$ cat config.mk
export PLATFORM = asap7
export DESIGN_NAME = int_sched_flat
export DESIGN_NICKNAME = d
export VERILOG_FILES = /design/src/rtl/int_sched_pkg.sv /design/src/rtl/int_sched_if.sv /design/src/rtl/int_prio_enc.sv /design/src/rtl/int_sched.sv /design/src/flat_wrapper.sv
export SDC_FILE = /design/constraint.sdc
export NUM_CORES = 1
export LEC_CHECK = 0
export CORE_MARGIN = 2
export CORE_UTILIZATION = 56
export CORNER = WC
export CTS_CLUSTER_DIAMETER = 8
export DETAILED_ROUTE_END_ITERATION = 8
export DONT_BUFFER_PORTS = 1
export PLACE_DENSITY = 0.74
export SYNTH_ARGS = -nofsm -noshare
export SYNTH_HDL_FRONTEND = slang
export SYNTH_SLANG_ARGS = --single-unit
$ cat constraint.sdc
# times in ps, capacitances in fF
create_clock -name CLK -period 2010 [get_ports CLK]
set_input_delay 301.5 -clock CLK [delete_from_list [all_inputs] [get_ports CLK]]
set_output_delay 301.5 -clock CLK [all_outputs]
set_load 2 [all_outputs]
$ cat src/rtl/int_sched_pkg.sv
// Shared types and helpers for the int_sched interrupt scheduler.
// Priority arithmetic is done modulo the configured source count.
package int_sched_pkg;

  localparam int NSRC_MAX = 7;
  localparam logic [2:0] SPUR_IDX = 3'd7;

  typedef enum logic [2:0] {
    IDLE   = 3'd0,
    ASSERT = 3'd1,
    INTA1  = 3'd2,
    GAP    = 3'd3,
    INTA2  = 3'd4
  } state_e;

  function automatic logic [2:0] wrap_add(logic [2:0] a, logic [2:0] b, int nsrc);
    int s;
    s = int'(a) + int'(b);
    if (s >= nsrc) s = s - nsrc;
    return 3'(s);
  endfunction

  function automatic logic [2:0] next_ptr(logic [2:0] n, int nsrc);
    return wrap_add(n, 3'd1, nsrc);
  endfunction

  // Distance from the priority pointer: 0 is the highest priority.
  function automatic logic [2:0] prio_rank(logic [2:0] idx, logic [2:0] ptr, int nsrc);
    int r;
    r = int'(idx) - int'(ptr);
    if (r < 0) r = r + nsrc;
    return 3'(r);
  endfunction

endpackage

$ cat src/rtl/int_sched_if.sv
// Request, register-write, acknowledge and vector signals of int_sched.
// The CPU/system side uses master, the scheduler uses slave.
interface int_sched_if #(parameter int NSRC = 4);

  logic [NSRC-1:0] REQ;
  logic [7:0]      WD;
  logic            MASKW;
  logic            MODEW;
  logic            INTAL;
  logic            ACK;
  logic            INTL;
  logic [7:0]      VEC;
  logic            VOE;
  logic [NSRC-1:0] PEND;
  logic [NSRC-1:0] INSV;

  modport master (
    output REQ, WD, MASKW, MODEW, INTAL, ACK,
    input  INTL, VEC, VOE, PEND, INSV
  );

  modport slave (
    input  REQ, WD, MASKW, MODEW, INTAL, ACK,
    output INTL, VEC, VOE, PEND, INSV
  );

endinterface

$ cat src/rtl/int_prio_enc.sv
// Rotating-priority encoder: finds the first set bit of vec scanning
// ptr, ptr+1, ... NSRC-1, 0, ... ptr-1.
module int_prio_enc
  import int_sched_pkg::*;
#(
  parameter int NSRC = 4
) (
  input  logic [NSRC-1:0] vec,
  input  logic [2:0]      ptr,
  output logic            valid,
  output logic [2:0]      idx
);

  logic [2*NSRC-1:0] dbl;
  logic [NSRC-1:0]   rot_vec;
  logic [2:0]        offset;

  // Bit k of rot_vec is source (ptr + k) mod NSRC.
  assign dbl     = {vec, vec} >> ptr;
  assign rot_vec = dbl[NSRC-1:0];

  always_comb begin
    valid  = 1'b0;
    offset = 3'd0;
    for (int k = NSRC - 1; k >= 0; k--) begin
      if (rot_vec[k]) begin
        valid  = 1'b1;
        offset = 3'(k);
      end
    end
  end

  assign idx = wrap_add(ptr, offset, NSRC);

endmodule

$ cat src/rtl/int_sched.sv
// Programmable interrupt scheduler: edge-latched requests, masking,
// fixed/rotating priority with nesting, and a two-pulse INTA vector handshake.
module int_sched
  import int_sched_pkg::*;
#(
  parameter int NSRC = 4
) (
  input logic        CLK,
  input logic        RESETL_0,
  int_sched_if.slave bus
);

  localparam logic [2:0]      ST_IDLE   = IDLE;
  localparam logic [2:0]      ST_ASSERT = ASSERT;
  localparam logic [2:0]      ST_INTA1  = INTA1;
  localparam logic [2:0]      ST_GAP    = GAP;
  localparam logic [2:0]      ST_INTA2  = INTA2;
  localparam logic [NSRC-1:0] ONE       = NSRC'(1);

  logic [NSRC-1:0] req_reg, pend_reg, mask_reg, insv_reg;
  logic            rotate_reg;
  logic [4:0]      base_reg;
  logic [2:0]      ptr_reg;
  logic [2:0]      state_reg, state_next;
  logic [2:0]      win_reg, win_next;
  logic            intal_reg, intl_reg, voe_reg;
  logic [7:0]      vec_reg;

  logic [NSRC-1:0] req_rise, elig, pend_clr, insv_set, insv_clr;
  logic            win_valid, insv_valid, eoi, vec_load;
  logic [2:0]      win_idx, insv_idx, insv_rank;
  logic            unused_wd;

  assign unused_wd = ^bus.WD;
  assign req_rise  = bus.REQ & ~req_reg;

  int_prio_enc #(.NSRC(NSRC)) u_win_enc (
    .vec   (elig),
    .ptr   (ptr_reg),
    .valid (win_valid),
    .idx   (win_idx)
  );

  int_prio_enc #(.NSRC(NSRC)) u_insv_enc (
    .vec   (insv_reg),
    .ptr   (ptr_reg),
    .valid (insv_valid),
    .idx   (insv_idx)
  );

  assign insv_rank = prio_rank(insv_idx, ptr_reg, NSRC);

  // Only strictly higher priority than the top in-service level may nest.
  for (genvar gi = 0; gi < NSRC; gi++) begin : g_elig
    logic [2:0] rank;
    assign rank     = prio_rank(3'(gi), ptr_reg, NSRC);
    assign elig[gi] = pend_reg[gi] & ~mask_reg[gi] & (~insv_valid | (rank < insv_rank));
  end

  assign eoi      = bus.ACK & insv_valid;
  assign insv_clr = eoi ? (ONE << insv_idx) : '0;

  // intal_reg is the single-register view of the pin, so levels per state act as edges.
  always_comb begin
    state_next = state_reg;
    win_next   = win_reg;
    pend_clr   = '0;
    insv_set   = '0;
    vec_load   = 1'b0;
    case (state_reg)
      ST_IDLE: begin
        if (win_valid) state_next = ST_ASSERT;
      end
      ST_ASSERT: begin
        if (!intal_reg) begin
          state_next = ST_INTA1;
          vec_load   = 1'b1;
          if (win_valid) begin
            win_next = win_idx;
            pend_clr = ONE << win_idx;
          end else begin
            win_next = SPUR_IDX;
          end
        end else if (!win_valid) begin
          state_next = ST_IDLE;
        end
      end
      ST_INTA1: begin
        if (intal_reg) state_next = ST_GAP;
      end
      ST_GAP: begin
        if (!intal_reg) begin
          state_next = ST_INTA2;
          if (win_reg != SPUR_IDX) insv_set = ONE << win_reg;
        end
      end
      ST_INTA2: begin
        if (intal_reg) state_next = ST_IDLE;
      end
      default: state_next = ST_IDLE;
    endcase
  end

  always_ff @(posedge CLK) begin
    if (!RESETL_0) begin
      req_reg    <= '0;
      pend_reg   <= '0;
      mask_reg   <= '1;
      insv_reg   <= '0;
      rotate_reg <= 1'b0;
      base_reg   <= '0;
      ptr_reg    <= '0;
      state_reg  <= ST_IDLE;
      win_reg    <= '0;
      intal_reg  <= 1'b1;
      intl_reg   <= 1'b1;
      voe_reg    <= 1'b0;
      vec_reg    <= '0;
    end else begin
      req_reg   <= bus.REQ;
      intal_reg <= bus.INTAL;
      pend_reg  <= (pend_reg & ~pend_clr) | req_rise;
      insv_reg  <= (insv_reg & ~insv_clr) | insv_set;
      if (bus.MASKW) mask_reg <= bus.WD[NSRC-1:0];
      if (bus.MODEW) begin
        rotate_reg <= bus.WD[0];
        base_reg   <= bus.WD[7:3];
      end
      if (!rotate_reg)
        ptr_reg <= '0;
      else if (eoi)
        ptr_reg <= next_ptr(insv_idx, NSRC);
      state_reg <= state_next;
      win_reg   <= win_next;
      intl_reg  <= !((state_next == ST_ASSERT) || (state_next == ST_INTA1));
      voe_reg   <= (state_next == ST_INTA2);
      if (vec_load) vec_reg <= {base_reg, win_next};
    end
  end

  assign bus.INTL = intl_reg;
  assign bus.VOE  = voe_reg;
  assign bus.VEC  = vec_reg;
  assign bus.PEND = pend_reg;
  assign bus.INSV = insv_reg;

endmodule
$ cat src/flat_wrapper.sv
// flat-port wrapper written by rule: the top's interface ports become plain ports
module int_sched_flat import int_sched_pkg::*;
#(
  parameter int NSRC = 4
)
  (CLK, RESETL_0, bus_REQ, bus_WD, bus_MASKW, bus_MODEW, bus_INTAL, bus_ACK, bus_INTL, bus_VEC, bus_VOE, bus_PEND, bus_INSV);
  int_sched_if #(.NSRC(NSRC)) bus_i ();
  input logic CLK;
  input logic RESETL_0;
  input wire logic [$bits(bus_i.REQ)-1:0] bus_REQ;
  input wire logic [$bits(bus_i.WD)-1:0] bus_WD;
  input wire logic [$bits(bus_i.MASKW)-1:0] bus_MASKW;
  input wire logic [$bits(bus_i.MODEW)-1:0] bus_MODEW;
  input wire logic [$bits(bus_i.INTAL)-1:0] bus_INTAL;
  input wire logic [$bits(bus_i.ACK)-1:0] bus_ACK;
  output wire logic [$bits(bus_i.INTL)-1:0] bus_INTL;
  output wire logic [$bits(bus_i.VEC)-1:0] bus_VEC;
  output wire logic [$bits(bus_i.VOE)-1:0] bus_VOE;
  output wire logic [$bits(bus_i.PEND)-1:0] bus_PEND;
  output wire logic [$bits(bus_i.INSV)-1:0] bus_INSV;
  assign bus_i.REQ = bus_REQ;
  assign bus_i.WD = bus_WD;
  assign bus_i.MASKW = bus_MASKW;
  assign bus_i.MODEW = bus_MODEW;
  assign bus_i.INTAL = bus_INTAL;
  assign bus_i.ACK = bus_ACK;
  assign bus_INTL = bus_i.INTL;
  assign bus_VEC = bus_i.VEC;
  assign bus_VOE = bus_i.VOE;
  assign bus_PEND = bus_i.PEND;
  assign bus_INSV = bus_i.INSV;
  int_sched #(.NSRC(NSRC)) u_core (.CLK(CLK), .RESETL_0(RESETL_0), .bus(bus_i));
endmodule
Word-level counts from Yosys, hierarchy flattened
Cells that the tools add are included.

Add/subtract/negate cells: 16. $lt $le $gt $ge: 12. Equality and inequality tests: 8. Shifts and indexed selects: 5. Mux-type cells: 43. Bitwise operators: 26. Reduce and logical (&&, ||, !) cells: 4.

Operator list (count): $mux W3 (23); $mux W4 (7); $lt A4 B1 Y1 const B (5); $shr A8 B3 Y4 (2); $add A3 B3 Y3 const B (5); $pmux W3 S5 (1); $and A4 B4 Y4 (3); $ge A4 B3 Y1 const B (3); $lt A3 B3 Y1 (4); $not A4 Y4 (3); $shl A1 B3 Y4 const A (3); $mux W1 (10); $and A1 B1 Y1 (9); $eq A3 B2 Y1 const B (3); $sub A3 B3 Y3 const B (3); $add A3 B3 Y4 (2); $or A4 B4 Y4 (2); $sub A1 B3 Y4 const A (2); $sub A2 B3 Y4 const A (2); $eq A3 B1 Y1 const B (2); $eq A3 B3 Y1 const B (2); $not A1 Y1 (5); $add A3 B1 Y4 const B (1); $mux W2 (2); other kinds (7) (10).

Register bits: 42. Bits of input ports: 18. Word-level logic and storage cells: 127.

Depth between registers and ports, before layout
Gate-level depths: netlist (run 1).

Depth after elaboration: 29. Mapped depth: 14.

Cells and area by module
Synthesis (run 1) repeated with hierarchy kept, for this count alone.

Cells, all modules: 283. Area, all modules: 33.024 µm².

By module, submodules not included: int_sched (times used 1, cells each 223, area each 27.658 µm²); int_prio_enc (times used 2, cells each 30, area each 2.683 µm²).

Least setup slack after synthesis (run 1)
OpenSTA, ideal clock, no wires.

Path type: register to register. Start: register u_core.ptr_reg[1]. End: register u_core.pend_reg[2] (netlist: u_core.bus.PEND[2]). Setup time: 28.8 ps. Data arrival time: 701.1 ps. Slack: 1280.1 ps. Cell stages (with the launch flop): 14. Path buffers: 2. Period minus slack after synthesis: 729.9 ps. Path through: DFFHQNx1 BUFx3 AND2x2 AO221x1 AO32x1 BUFx2 FAx1 INVx1 OA211x2 AO32x1 OR5x2 NAND2x2 OR2x2 OA31x2.

Cells in the longest elaborated chain, start to end: 29. Elaborated cells on any way between the ends: 66. Classes of those cells: add/sub: 14; order compare: 11; shift: 3; mux: 26; bitwise: 12.

Ends and longest elaborated chain: start: declaration (RTL line int_sched.sv:23) `logic [2:0] ptr_reg;`; start signal: assignment (RTL line int_sched.sv:132) `ptr_reg <= next_ptr(insv_idx, NSRC);`; $shr A8 B3 Y4 (RTL line int_prio_enc.sv:19) `assign dbl = {vec, vec} >> ptr;`; $mux W2 (RTL line int_prio_enc.sv:26) `if (rot_vec[k]) begin`; $mux W3 (3 in series) (RTL line int_prio_enc.sv:26); $add A3 B3 Y4 (RTL line int_sched_pkg.sv:18) `s = int'(a) + int'(b);`; $ge A4 B3 Y1 / $sub A3 B3 Y3 (equally long branches) (RTL line int_sched_pkg.sv:19) `if (s >= nsrc) s = s - nsrc;`; $mux W3 (RTL line int_sched_pkg.sv:19); $sub A3 B3 Y4 (RTL line int_sched_pkg.sv:30) `r = int'(idx) - int'(ptr);`; $lt A4 B1 Y1 / $add A3 B3 Y3 (equally long branches) (RTL line int_sched_pkg.sv:31) `if (r < 0) r = r + nsrc;`; (+11 left out); $mux W3 (RTL line int_sched_pkg.sv:19); $shl A1 B3 Y4 (RTL line int_sched.sv:80) `pend_clr = ONE << win_idx;`; $mux W4 * (RTL line int_sched.sv:78) `if (win_valid) begin`; $mux W4 * (RTL line int_sched.sv:75) `if (!intal_reg) begin`; $mux W4 * (RTL line int_sched.sv:70) `case (state_reg)`; $not A4 Y4 * (RTL line int_sched.sv:122) `pend_reg <= (pend_reg & ~pend_clr) | req_rise;`; $and A4 B4 Y4 * (RTL line int_sched.sv:122); $or A4 B4 Y4 * (RTL line int_sched.sv:122); end signal: assignment (RTL line int_sched.sv:122); end: declaration (RTL line int_sched.sv:20) `logic [NSRC-1:0] req_reg, pend_reg, mask_reg, insv_reg;`.

Every way passes the cells marked *; elsewhere a longest branch is shown, timed or not. A chain may end at the register's enable or synchronous reset.

Worst setup path in the final report (run 1)
Same ends and word-level chain as after synthesis.

==> impl_summary.log, run 1 <==
INFO  metric design.core.area = around 58 um2
INFO  metric numCtsBuffers = 5
INFO  metric run_status = completed
INFO  metric regToRegStartpoint = u_core.ptr_reg[1]
INFO  metric drt_pre_antenna_iters = 2
INFO  metric insertion_delay = ~82 ps
INFO  metric num-fill-cells = 318
INFO  metric cts_max_level = 2
INFO  metric power.leakage = 419 nW
INFO  metric synth_sequential_area_ratio = between 30% and 40%
INFO  metric fin_crit_sh = 44.2%
INFO  metric grt_first_pass_wirelength = 906 um
INFO  metric power.switching_fraction = around a quarter
INFO  metric grt_max_degree = 36
INFO  metric final_nets = 271
INFO  metric cellPowerDensity = a little under 1000 nW/um2
INFO  metric worst_vdd_ir = 0.282 mV
INFO  metric post_drt_via_cell_ratio = 7.18
INFO  metric detailedPlacementHpwl = 449 um
INFO  metric timing.critical_path.to_type = register
INFO  metric wl_per_cell = 1.89 um
INFO  metric cp-startpoint = u_core.ptr_reg[1]
INFO  metric finalMaxSlewViolations = 0
INFO  metric largest_reg_flops = 8
INFO  metric grt_remaining_overflow = 0
INFO  metric pre_cts_ws = 1137 ps
INFO  metric setup_total_negative_slack = 0 ps
INFO  metric final_common_cell = DFFHQNx1_ASAP7_75t_R
INFO  metric p_switching = 0.00855 mW
INFO  metric core.rowCount = 28
INFO  metric cts_hold_buf = 0
INFO  metric fp.dieH = about 12 um
INFO  metric setup-violations-final = 0
INFO  metric gr-usage-m3 = under 10%
INFO  metric seqPwrFrac = 61.1%
INFO  metric route.final.wire_length = 583 um
INFO  metric track_usage = under 10%
INFO  metric postCtsResizedCells = 0
INFO  metric die_area = between 100 and 150 um2
INFO  metric ys.flop_type = DFFHQNx1_ASAP7_75t_R
INFO  metric areaGrowthSynthToFinish = -0.349%
INFO  metric worst-path-buf-inv = 2
INFO  metric final.min_clock_period = 888 ps
INFO  metric placed_cell_area = 32.8 um2
INFO  metric postSynth.asyncResetShare = 0%
INFO  metric timing_worst_slew_pin_value = 238 ps
INFO  metric fmax = 1130 MHz
INFO  metric setup_repair_after_global_routing_missed_its_margin = false
INFO  metric power = 0.0327 mW
INFO  metric fin_area = 33.4 um2
INFO  metric combPwrFrac = 12.0%
INFO  metric vias = ~2200
INFO  metric cts_post_setup_buffers_inserted = 0
INFO  metric place.gp.congestion = 0.583
INFO  metric gr-max-usage-layer = M2
INFO  metric m2_grt_util = 11.0%
INFO  metric diodes_inserted = 0
INFO  metric worst_ep_required_time = 2070 ps
INFO  metric tritoncts_num_sinks = 40
INFO  metric cts.reportedPaths.clkPinSlew = 57 ps
INFO  metric final_util = a little under three fifths
INFO  metric cts_buffer_depth = 2
INFO  metric worst_path_cell_trace = INVx1, AND2x2, AO221x1, AO32x1, FAx1, INVx1, OA211x2, AO32x1, OR5x2, NAND2x2, OR2x2, OA31x2
INFO  metric final.setup_skew = 8.55 ps
INFO  metric hold_viol = 0
INFO  metric synthesis_warning_total = 1
INFO  metric dieWidth = 11.7 um
INFO  metric yosys_register_bits = 40
INFO  metric clockPowerShare = 26.8%
INFO  metric cp_slowest_cell = DFFHQNx1_ASAP7_75t_R
INFO  metric crit_family = simple AND/OR/NAND/NOR gates
INFO  metric critical_path_arrival = 949 ps
INFO  metric fin_ws = 1122 ps
INFO  metric dr.first_iter.drc_count = 43
INFO  metric port_buffer_count = 0
INFO  metric clockRootBuffer = BUFx2_ASAP7_75t_R
INFO  metric syn_nets = 294
INFO  metric detail-route-antenna-nets = 0
INFO  metric critical_path.max_fanout = 14
INFO  metric layout.cells.most_common_list = DFFHQNx1_ASAP7_75t_R, INVx1_ASAP7_75t_R, AND3x1_ASAP7_75t_R
INFO  metric intPower = 0.0237 mW
INFO  metric final_layout_size_suffix_gt1_share = 34.0%
INFO  metric pin_count = 36
INFO  metric vias_in_the_first_global_route = 1920
INFO  metric hp-class = reg -> reg
INFO  metric initial_utilization = between 50% and 60%
INFO  metric worstSetupPathType = reg -> reg
INFO  metric synthesis.instances = ~280
INFO  metric worst_setup_path_start_kind = register
INFO  metric timing.max_cap.violations = 0
INFO  metric worst_hold_startpoint = u_core.bus.VEC[1]
INFO  metric critPathMaxStageDelay = ~170 ps
INFO  metric m4_usage = approximately 2.5%
INFO  metric post_synthesis_area_per_instance = 0.122 um2
INFO  metric synth_area = roughly 34 um2
INFO  metric synth_cell_types = 38
INFO  metric timing.slew.headroom = 25.7%
INFO  metric drt_drc_violations_left = 0
INFO  metric cts_tree = built
==> per-layer routing <==
| layer | up-vias | wire length (um) |
|---|---|---|
| M3 | 118 | 267 |
| M4 | 19 | 59 |
| M2 | 1207 | 236 |
| M5 | 0 | 20 |
| M6 | 0 | 0 |
| M7 | - | 0 |
| M1 | 875 | - |
==> metrics by stage <==
stage	instances	hold slack, ps
final	309	91.3
after global routing	309	93.5
after CTS	309	90.3
after detailed placement	301	91.0
after global placement	301	91.2
after floorplan	275	86.1
==> worst paths after layout <==
| check | endpoint | slack (ps) | cells past startpoint |
|---|---|---|---|
| worst max register to register | u_core.bus.PEND[2] | 1122 | 12 |
| worst min register to register | u_core.bus.VEC[1] | 91 | 1 |
| worst min-delay path | u_core.bus.VEC[1] | 91 | 1 |
| worst max-delay path | u_core.bus.PEND[2] | 1122 | 12 |
==> cell type report <==
cell class	instances	area, um2	share of cell area (%)
inverter	38	1.68	5.02
sequential	40	11.7	34.9
multi-input combinational	167	17.8	53.4
tap	56	1.63	4.89
clock buffer	5	0.365	1.09
clock inverter	3	0.219	0.655
==> synth_stat cells (6+ instances only) <==
cell                   n  area, um2
AND2x2_ASAP7_75t_R    16       1.40
NAND2x1_ASAP7_75t_R   19       1.66
BUFx2_ASAP7_75t_R     26       1.90
AND3x1_ASAP7_75t_R    21       1.84
OA21x2_ASAP7_75t_R    20       2.04
DFFHQNx1_ASAP7_75t_R  40       11.7
AO21x1_ASAP7_75t_R    15       1.31
INVx1_ASAP7_75t_R     37       1.62
AO32x1_ASAP7_75t_R     6      0.700
OR2x2_ASAP7_75t_R      9      0.787
OA211x2_ASAP7_75t_R   17       1.98
==> logic make-up (layout without fill, tap and decap cells) <==
group | after synthesis | count (layout) | share of synthesized area (%)
compound gates | 80 | 80 | 27.9
xor+xnor | 7 | 7 | 3.39
fa+ha+maj | 2 | 2 | 1.00
buf+inv | 68 | 46 | 12.0
flops | 40 | 40 | 34.8
simple gates | 78 | 78 | 20.9
==> power groups by stage <==
stage | sequential, mW | clock [mW] | combinational [mW]
6_report | 0.0200 | 0.00876 | 0.00393
5_1_grt | 0.0200 | 0.00952 | 0.00413
4_1_cts | 0.0200 | 0.00887 | 0.00397
3_5_place_dp | 0.0207 | 0 | 0.00396
3_3_place_gp | 0.0207 | 0 | 0.00393
2_1_floorplan | 0.0207 | 0 | 0.00412
Power figures use the tool's default switching activity.
==> inputs of run 2 (changes only) <==
clock period = 895 ps   (was 2010 ps; I/O delays follow)
==> run 2 against run 1 <==
Worst hold slack worse by 43 ps. Combinational power is 120% higher. Critical path depth is 1 higher. Sequential power is 120% higher. Core utilization is 1.1 points higher. First-iteration DRC count is 84% higher. Non-clock buffer count is 2 higher. Sequential share of layout area is 0.66 points lower. Power grew to 2.6 times the previous value. Critical path type unchanged. Critical endpoint unchanged.
==> impl_summary.log, run 2 (synthesized netlist as in run 1, its figures left out) <==
INFO  metric run_status = completed
INFO  metric initial_utilization = 57.8%
INFO  metric numCtsBuffers = 5
INFO  metric vias_in_the_first_global_route = between 1500 and 2000
INFO  metric areaGrowthSynthToFinish = 1.57%
INFO  metric layout.cells.most_common_list = DFFHQNx1_ASAP7_75t_R, INVx1_ASAP7_75t_R, AND3x1_ASAP7_75t_R
INFO  metric setup_repair_after_global_routing_missed_its_margin = false
INFO  metric dr.first_iter.drc_count = 79
INFO  metric detailedPlacementHpwl = ~440 um
INFO  metric worst_vdd_ir = roughly 0.71 mV
INFO  metric wl_per_cell = 1.86 um
INFO  metric worst_ep_required_time = 954 ps
INFO  metric insertion_delay = between 80 and 90 ps
INFO  metric placed_cells = around 300
INFO  metric sequential_cell_area = 11.7 um2
INFO  metric dieWidth = 11.7 um
INFO  metric place.gp.congestion = 0.590
INFO  metric timing_worst_slew_pin_value = 233 ps
INFO  metric cts_buffer_depth = 2
INFO  metric cts_tree = built
INFO  metric vias = 2196
INFO  metric grt_remaining_overflow = 0
INFO  metric hold_viol = 0
INFO  metric track_usage = 5.09%
INFO  metric drt_drc_violations_left = 0
INFO  metric cts_post_setup_buffers_inserted = 0
INFO  metric worstSetupPathType = reg -> reg
INFO  metric largest_reg_flops = 8
INFO  metric post_drt_via_cell_ratio = 7.06
INFO  metric finalMaxSlewViolations = 0
INFO  metric hp-class = in -> reg
INFO  metric fin_crit_sh = 85.7%
INFO  metric port_buffer_count = 0
INFO  metric route.final.wire_length = 577 um
INFO  metric power.leakage = 434 nW
INFO  metric critical_path.max_fanout = 9
INFO  metric grt_first_pass_wirelength = about 900 um
INFO  metric post_layout_nonfiller_instances = 311
INFO  metric critical_path_arrival = 827 ps
INFO  metric num-fill-cells = 284
INFO  metric timing.critical_path.to_type = register
INFO  metric cts_hold_buf = 0
INFO  metric cts.reportedPaths.clkPinSlew = 61 ps
INFO  metric drt_pre_antenna_iters = 4
INFO  metric grt_max_degree = 36
INFO  metric design.core.area = 58.0 um2
INFO  metric setup-violations-final = 0
INFO  metric final.setup_skew = 8.41 ps
INFO  metric core.rowCount = 28
INFO  metric fp.dieH = 11.7 um
INFO  metric pin_count = 36
INFO  metric final.min_clock_period = 767 ps
INFO  metric detail-route-antenna-nets = 0
INFO  metric final_common_cell = DFFHQNx1_ASAP7_75t_R
INFO  metric postCtsResizedCells = 0
INFO  metric final_nets = 273
INFO  metric tritoncts_num_sinks = 40
INFO  metric final_layout_size_suffix_gt1_share = 34.5%
INFO  metric die_area = between 100 and 150 um2
INFO  metric fmax = 1300 MHz
INFO  metric cts_max_level = 2
INFO  metric diodes_inserted = 0
INFO  metric worst_setup_path_start_kind = register
INFO  metric area_of_the_multi_input_gates = 17.8 um2
INFO  metric clockRootBuffer = BUFx2_ASAP7_75t_R
INFO  metric cellPowerDensity = 2480 nW/um2
INFO  metric timing.max_cap.violations = 0
INFO  metric setup_total_negative_slack = 0 ps
INFO  metric timing.slew.headroom = about 27%
-- run 2: final timing paths --
check | startpoint | cells past startpoint | end | slack (ps)
setup / recovery | u_core.bus.INSV[2] | 13 | u_core.bus.PEND[2] | 128
hold / removal | RESETL_0 | 1 | u_core.win_reg[2] | 48
setup reg to reg | u_core.bus.INSV[2] | 13 | u_core.bus.PEND[2] | 128
hold reg to reg | u_core.bus.VEC[1] | 1 | u_core.bus.VEC[1] | 91
-- run 2: where the power goes --
group	internal (mW)	switching [mW]	leakage [nW]
clock network	0.0173	0.0138	19.9
logic	0.00407	0.00408	303
registers	0.0435	0.00111	111
total	0.0648	0.0190	434
-- run 2: critical path, cell delays in order, from the launching register on --
cell and delay [ps]:
DFFHQNx1_ASAP7_75t_R 124, INVx1_ASAP7_75t_R 62, OA21x2_ASAP7_75t_R 43, AO21x1_ASAP7_75t_R 32, AO32x1_ASAP7_75t_R 45, AND2x2_ASAP7_75t_R 35
FAx1_ASAP7_75t_R 35, INVx1_ASAP7_75t_R 24, OA211x2_ASAP7_75t_R 50, AO32x1_ASAP7_75t_R 65, OR5x2_ASAP7_75t_R 113, NAND2x2_ASAP7_75t_R 37
OR2x2_ASAP7_75t_R 43, OA31x2_ASAP7_75t_R 36
-- run 2: cell type report --
cell class,instances,share of cell area (%)
repair buffers,2,0.428
clock inverters,1,0.214
multi-input cells,167,52.4
well taps,56,4.80
clock buffers,7,2.96
flip-flops and latches,40,34.3
inverters,38,4.93
-- run 2: routing by layer --
| metal | track usage (%) | vias to the layer above | wire length (um) |
|---|---|---|---|
| M7 | 0 | - | 0 |
| M6 | 0 | 0 | 0 |
| M5 | 2.01 | 0 | 25 |
| M4 | 2.16 | 22 | 57 |
| M3 | 9.24 | 118 | 255 |
| M2 | 11.5 | 1176 | 238 |
| M1 | - | 880 | - |
-- run 2: metrics by stage --
| step | util (%) | hold WS (ps) | worst slack [ps] | instance area (um2) | power (mW) |
|---|---|---|---|---|---|
| global route | 58.7 | 38.6 | 100 | 34.0 | 0.0867 |
| finish | 58.7 | 48.0 | 128 | 34.0 | 0.0843 |
| floorplan | - | 86.1 | 165 | 33.5 | 0.0551 |
| CTS | 58.7 | 42.8 | 129 | 34.0 | 0.0847 |
| global placement | 56.8 | 89.7 | 150 | 33.0 | 0.0549 |
| detailed placement | 56.8 | 89.4 | 140 | 33.0 | 0.0550 |
==> inputs of run 3 (changes only) <==
ABC_AREA = 0   (was unset)
CORE_MARGIN = 1   (was 2)
==> run 3 against run 2 <==
Critical path depth unchanged. Cell count stayed put. Worst hold slack got worse by 1.1 ps. Core utilization unchanged. Non-clock buffer count stayed put. Sequential power about the same. Largest power group unchanged.
==> impl_summary.log, run 3 (synthesized netlist as in run 1, its figures left out) <==
INFO  metric run_status = completed
INFO  metric design.core.area = 58.0 um2
INFO  metric fp.dieH = between 9 and 10 um
INFO  metric vias = between 2000 and 2500
INFO  metric cts.reportedPaths.clkPinSlew = 60 ps
INFO  metric placed_cell_area = 33.0 um2
INFO  metric fin_crit_sh = 85.4%
INFO  metric place.gp.congestion = around 0.58
INFO  metric cp-startpoint = u_core.bus.INSV[2]
INFO  metric layout.cells.most_common_list = DFFHQNx1_ASAP7_75t_R, INVx1_ASAP7_75t_R, AND3x1_ASAP7_75t_R
INFO  metric detail-route-antenna-nets = 0
INFO  metric worst-path-buf-inv = 2
INFO  metric r2r_setup_slack = 131 ps
INFO  metric hold_viol = 0
INFO  metric vias_in_the_first_global_route = 1898
INFO  metric cts_tree = built
INFO  metric post_drt_via_cell_ratio = 6.99
INFO  metric setup-violations-final = 0
INFO  metric cellPowerDensity = 2480 nW/um2
INFO  metric dieWidth = 9.73 um
INFO  metric final.min_clock_period = 764 ps
INFO  metric die_area = 94.8 um2
INFO  metric pin_count = 36
INFO  metric power.leakage = 434 nW
INFO  metric hp-class = in -> reg
INFO  metric cts_buffer_depth = 2
INFO  metric final_common_cell = DFFHQNx1_ASAP7_75t_R
INFO  metric numCtsBuffers = 5
INFO  metric worst_reg2reg_path_depth = 13
INFO  metric core.rowCount = 28
INFO  metric postCtsResizedCells = 0
INFO  metric setup_total_negative_slack = 0 ps
INFO  metric timing.critical_path.to_type = register
INFO  metric cp_slowest_cell = DFFHQNx1_ASAP7_75t_R
INFO  metric cts_post_setup_buffers_inserted = 0
INFO  metric areaGrowthSynthToFinish = 1.57%
INFO  metric setup.worst_path.end = u_core.bus.PEND[2]
INFO  metric critPathMaxStageDelay = between 100 and 150 ps
INFO  metric reg2reg_to = u_core.bus.PEND[2]
INFO  metric diodes_inserted = 0
INFO  metric final.setup_skew = between 8 and 9 ps
INFO  metric regToRegStartpoint = u_core.bus.INSV[2]
INFO  metric cts_max_level = 2
INFO  metric drt_drc_violations_left = 0
INFO  metric fin_area = 34.0 um2
INFO  metric cp_num_cells = 13
INFO  metric timing.slew.headroom = 27.7%
INFO  metric timing.max_cap.violations = 0
INFO  metric worst_vdd_ir = 0.808 mV
INFO  metric critical_path_arrival = 825 ps
INFO  metric clockRootBuffer = BUFx2_ASAP7_75t_R
INFO  metric fmax = 1310 MHz
INFO  metric route.final.wire_length = 539 um
INFO  metric insertion_delay = 80 ps
INFO  metric cts_hold_buf = 0
INFO  metric wl_per_cell = 1.73 um
INFO  metric drt_pre_antenna_iters = 3
INFO  metric grt_max_degree = 36
INFO  metric largest_reg_flops = 8
INFO  metric crit_family = compound AO/OA/AOI/OAI gates
INFO  metric critical_path.max_fanout = 9
INFO  metric dr.first_iter.drc_count = 61
INFO  metric pre_cts_ws = 143 ps
INFO  metric final_layout_size_suffix_gt1_share = 34.5%
INFO  metric setup_repair_after_global_routing_missed_its_margin = false
INFO  metric grt_remaining_overflow = 0
INFO  metric worst_path_cell_trace = INVx1, OA21x2, AO21x1, AO32x1, AND2x2, FAx1, INVx1, OA211x2, AO32x1, OR5x2, NAND2x2, OR2x2, OA31x2
INFO  metric track_usage = 7.08%
INFO  metric power = 0.0844 mW
INFO  metric finalMaxSlewViolations = 0
INFO  metric final_nets = 273
INFO  metric fin_ws = 131 ps
INFO  metric worst_ep_required_time = 956 ps
INFO  metric worstSetupPathType = reg -> reg
INFO  metric initial_utilization = between 50% and 60%
INFO  metric timing_worst_slew_pin_value = 231 ps
INFO  metric worst_setup_path_start_kind = register
INFO  metric grt_first_pass_wirelength = 885 um
INFO  metric detailedPlacementHpwl = 412 um
INFO  metric tritoncts_num_sinks = 40
INFO  metric port_buffer_count = 0
-- run 3: cell counts in the layout (fill, tap and decap cells not counted) --
No cell type changed its count.
-- run 3: layer usage --
layer	global-route usage, %	share of wire [%]	wire [um]
M2	16.6	40	216
M3	13.1	47	255
M4	3.12	10	54
M5	1.67	2.2	12
M6	0	0	0
M7	0	0	0
-- run 3: layout make-up --
| type | count | area [um2] |
|---|---|---|
| flip-flops and latches | 40 | 11.7 |
| fillers | 306 | 23.9 |
| clock inverters | 1 | 0.0729 |
| multi-input cells | 167 | 17.8 |
| inverters | 38 | 1.68 |
| clock buffers | 7 | 1.01 |
| well taps | 56 | 1.63 |
| repair buffers | 2 | 0.146 |
-- run 3: worst min path at each step --
stage,start,endpoint,slack (ps),depth (start not counted)
global placement,u_core.bus.VEC[1],u_core.bus.VEC[1],94,1
detailed placement,u_core.bus.VEC[1],u_core.bus.VEC[1],91,1
global route,RESETL_0,u_core.win_reg[2],37,1
CTS,RESETL_0,u_core.bus.INSV[1],42,1
finish,RESETL_0,u_core.win_reg[2],47,1
floorplan,u_core.bus.VEC[1],u_core.bus.VEC[1],86,1
-- run 3: stage by stage --
step                      std cells  utilization, %  hold WS, ps
final                           311            58.7         47.0
after global routing            311            58.7         36.6
after CTS                       311            58.7         41.7
after detailed placement        303            56.8         90.6
after global placement          303            56.8         94.5
after floorplan                 275               -         86.1
-- run 3: where the power goes --
part           internal (mW)  switching, mW
sequential            0.0435        0.00112
combinational        0.00407        0.00409
clock                 0.0173         0.0139
total                 0.0648         0.0191
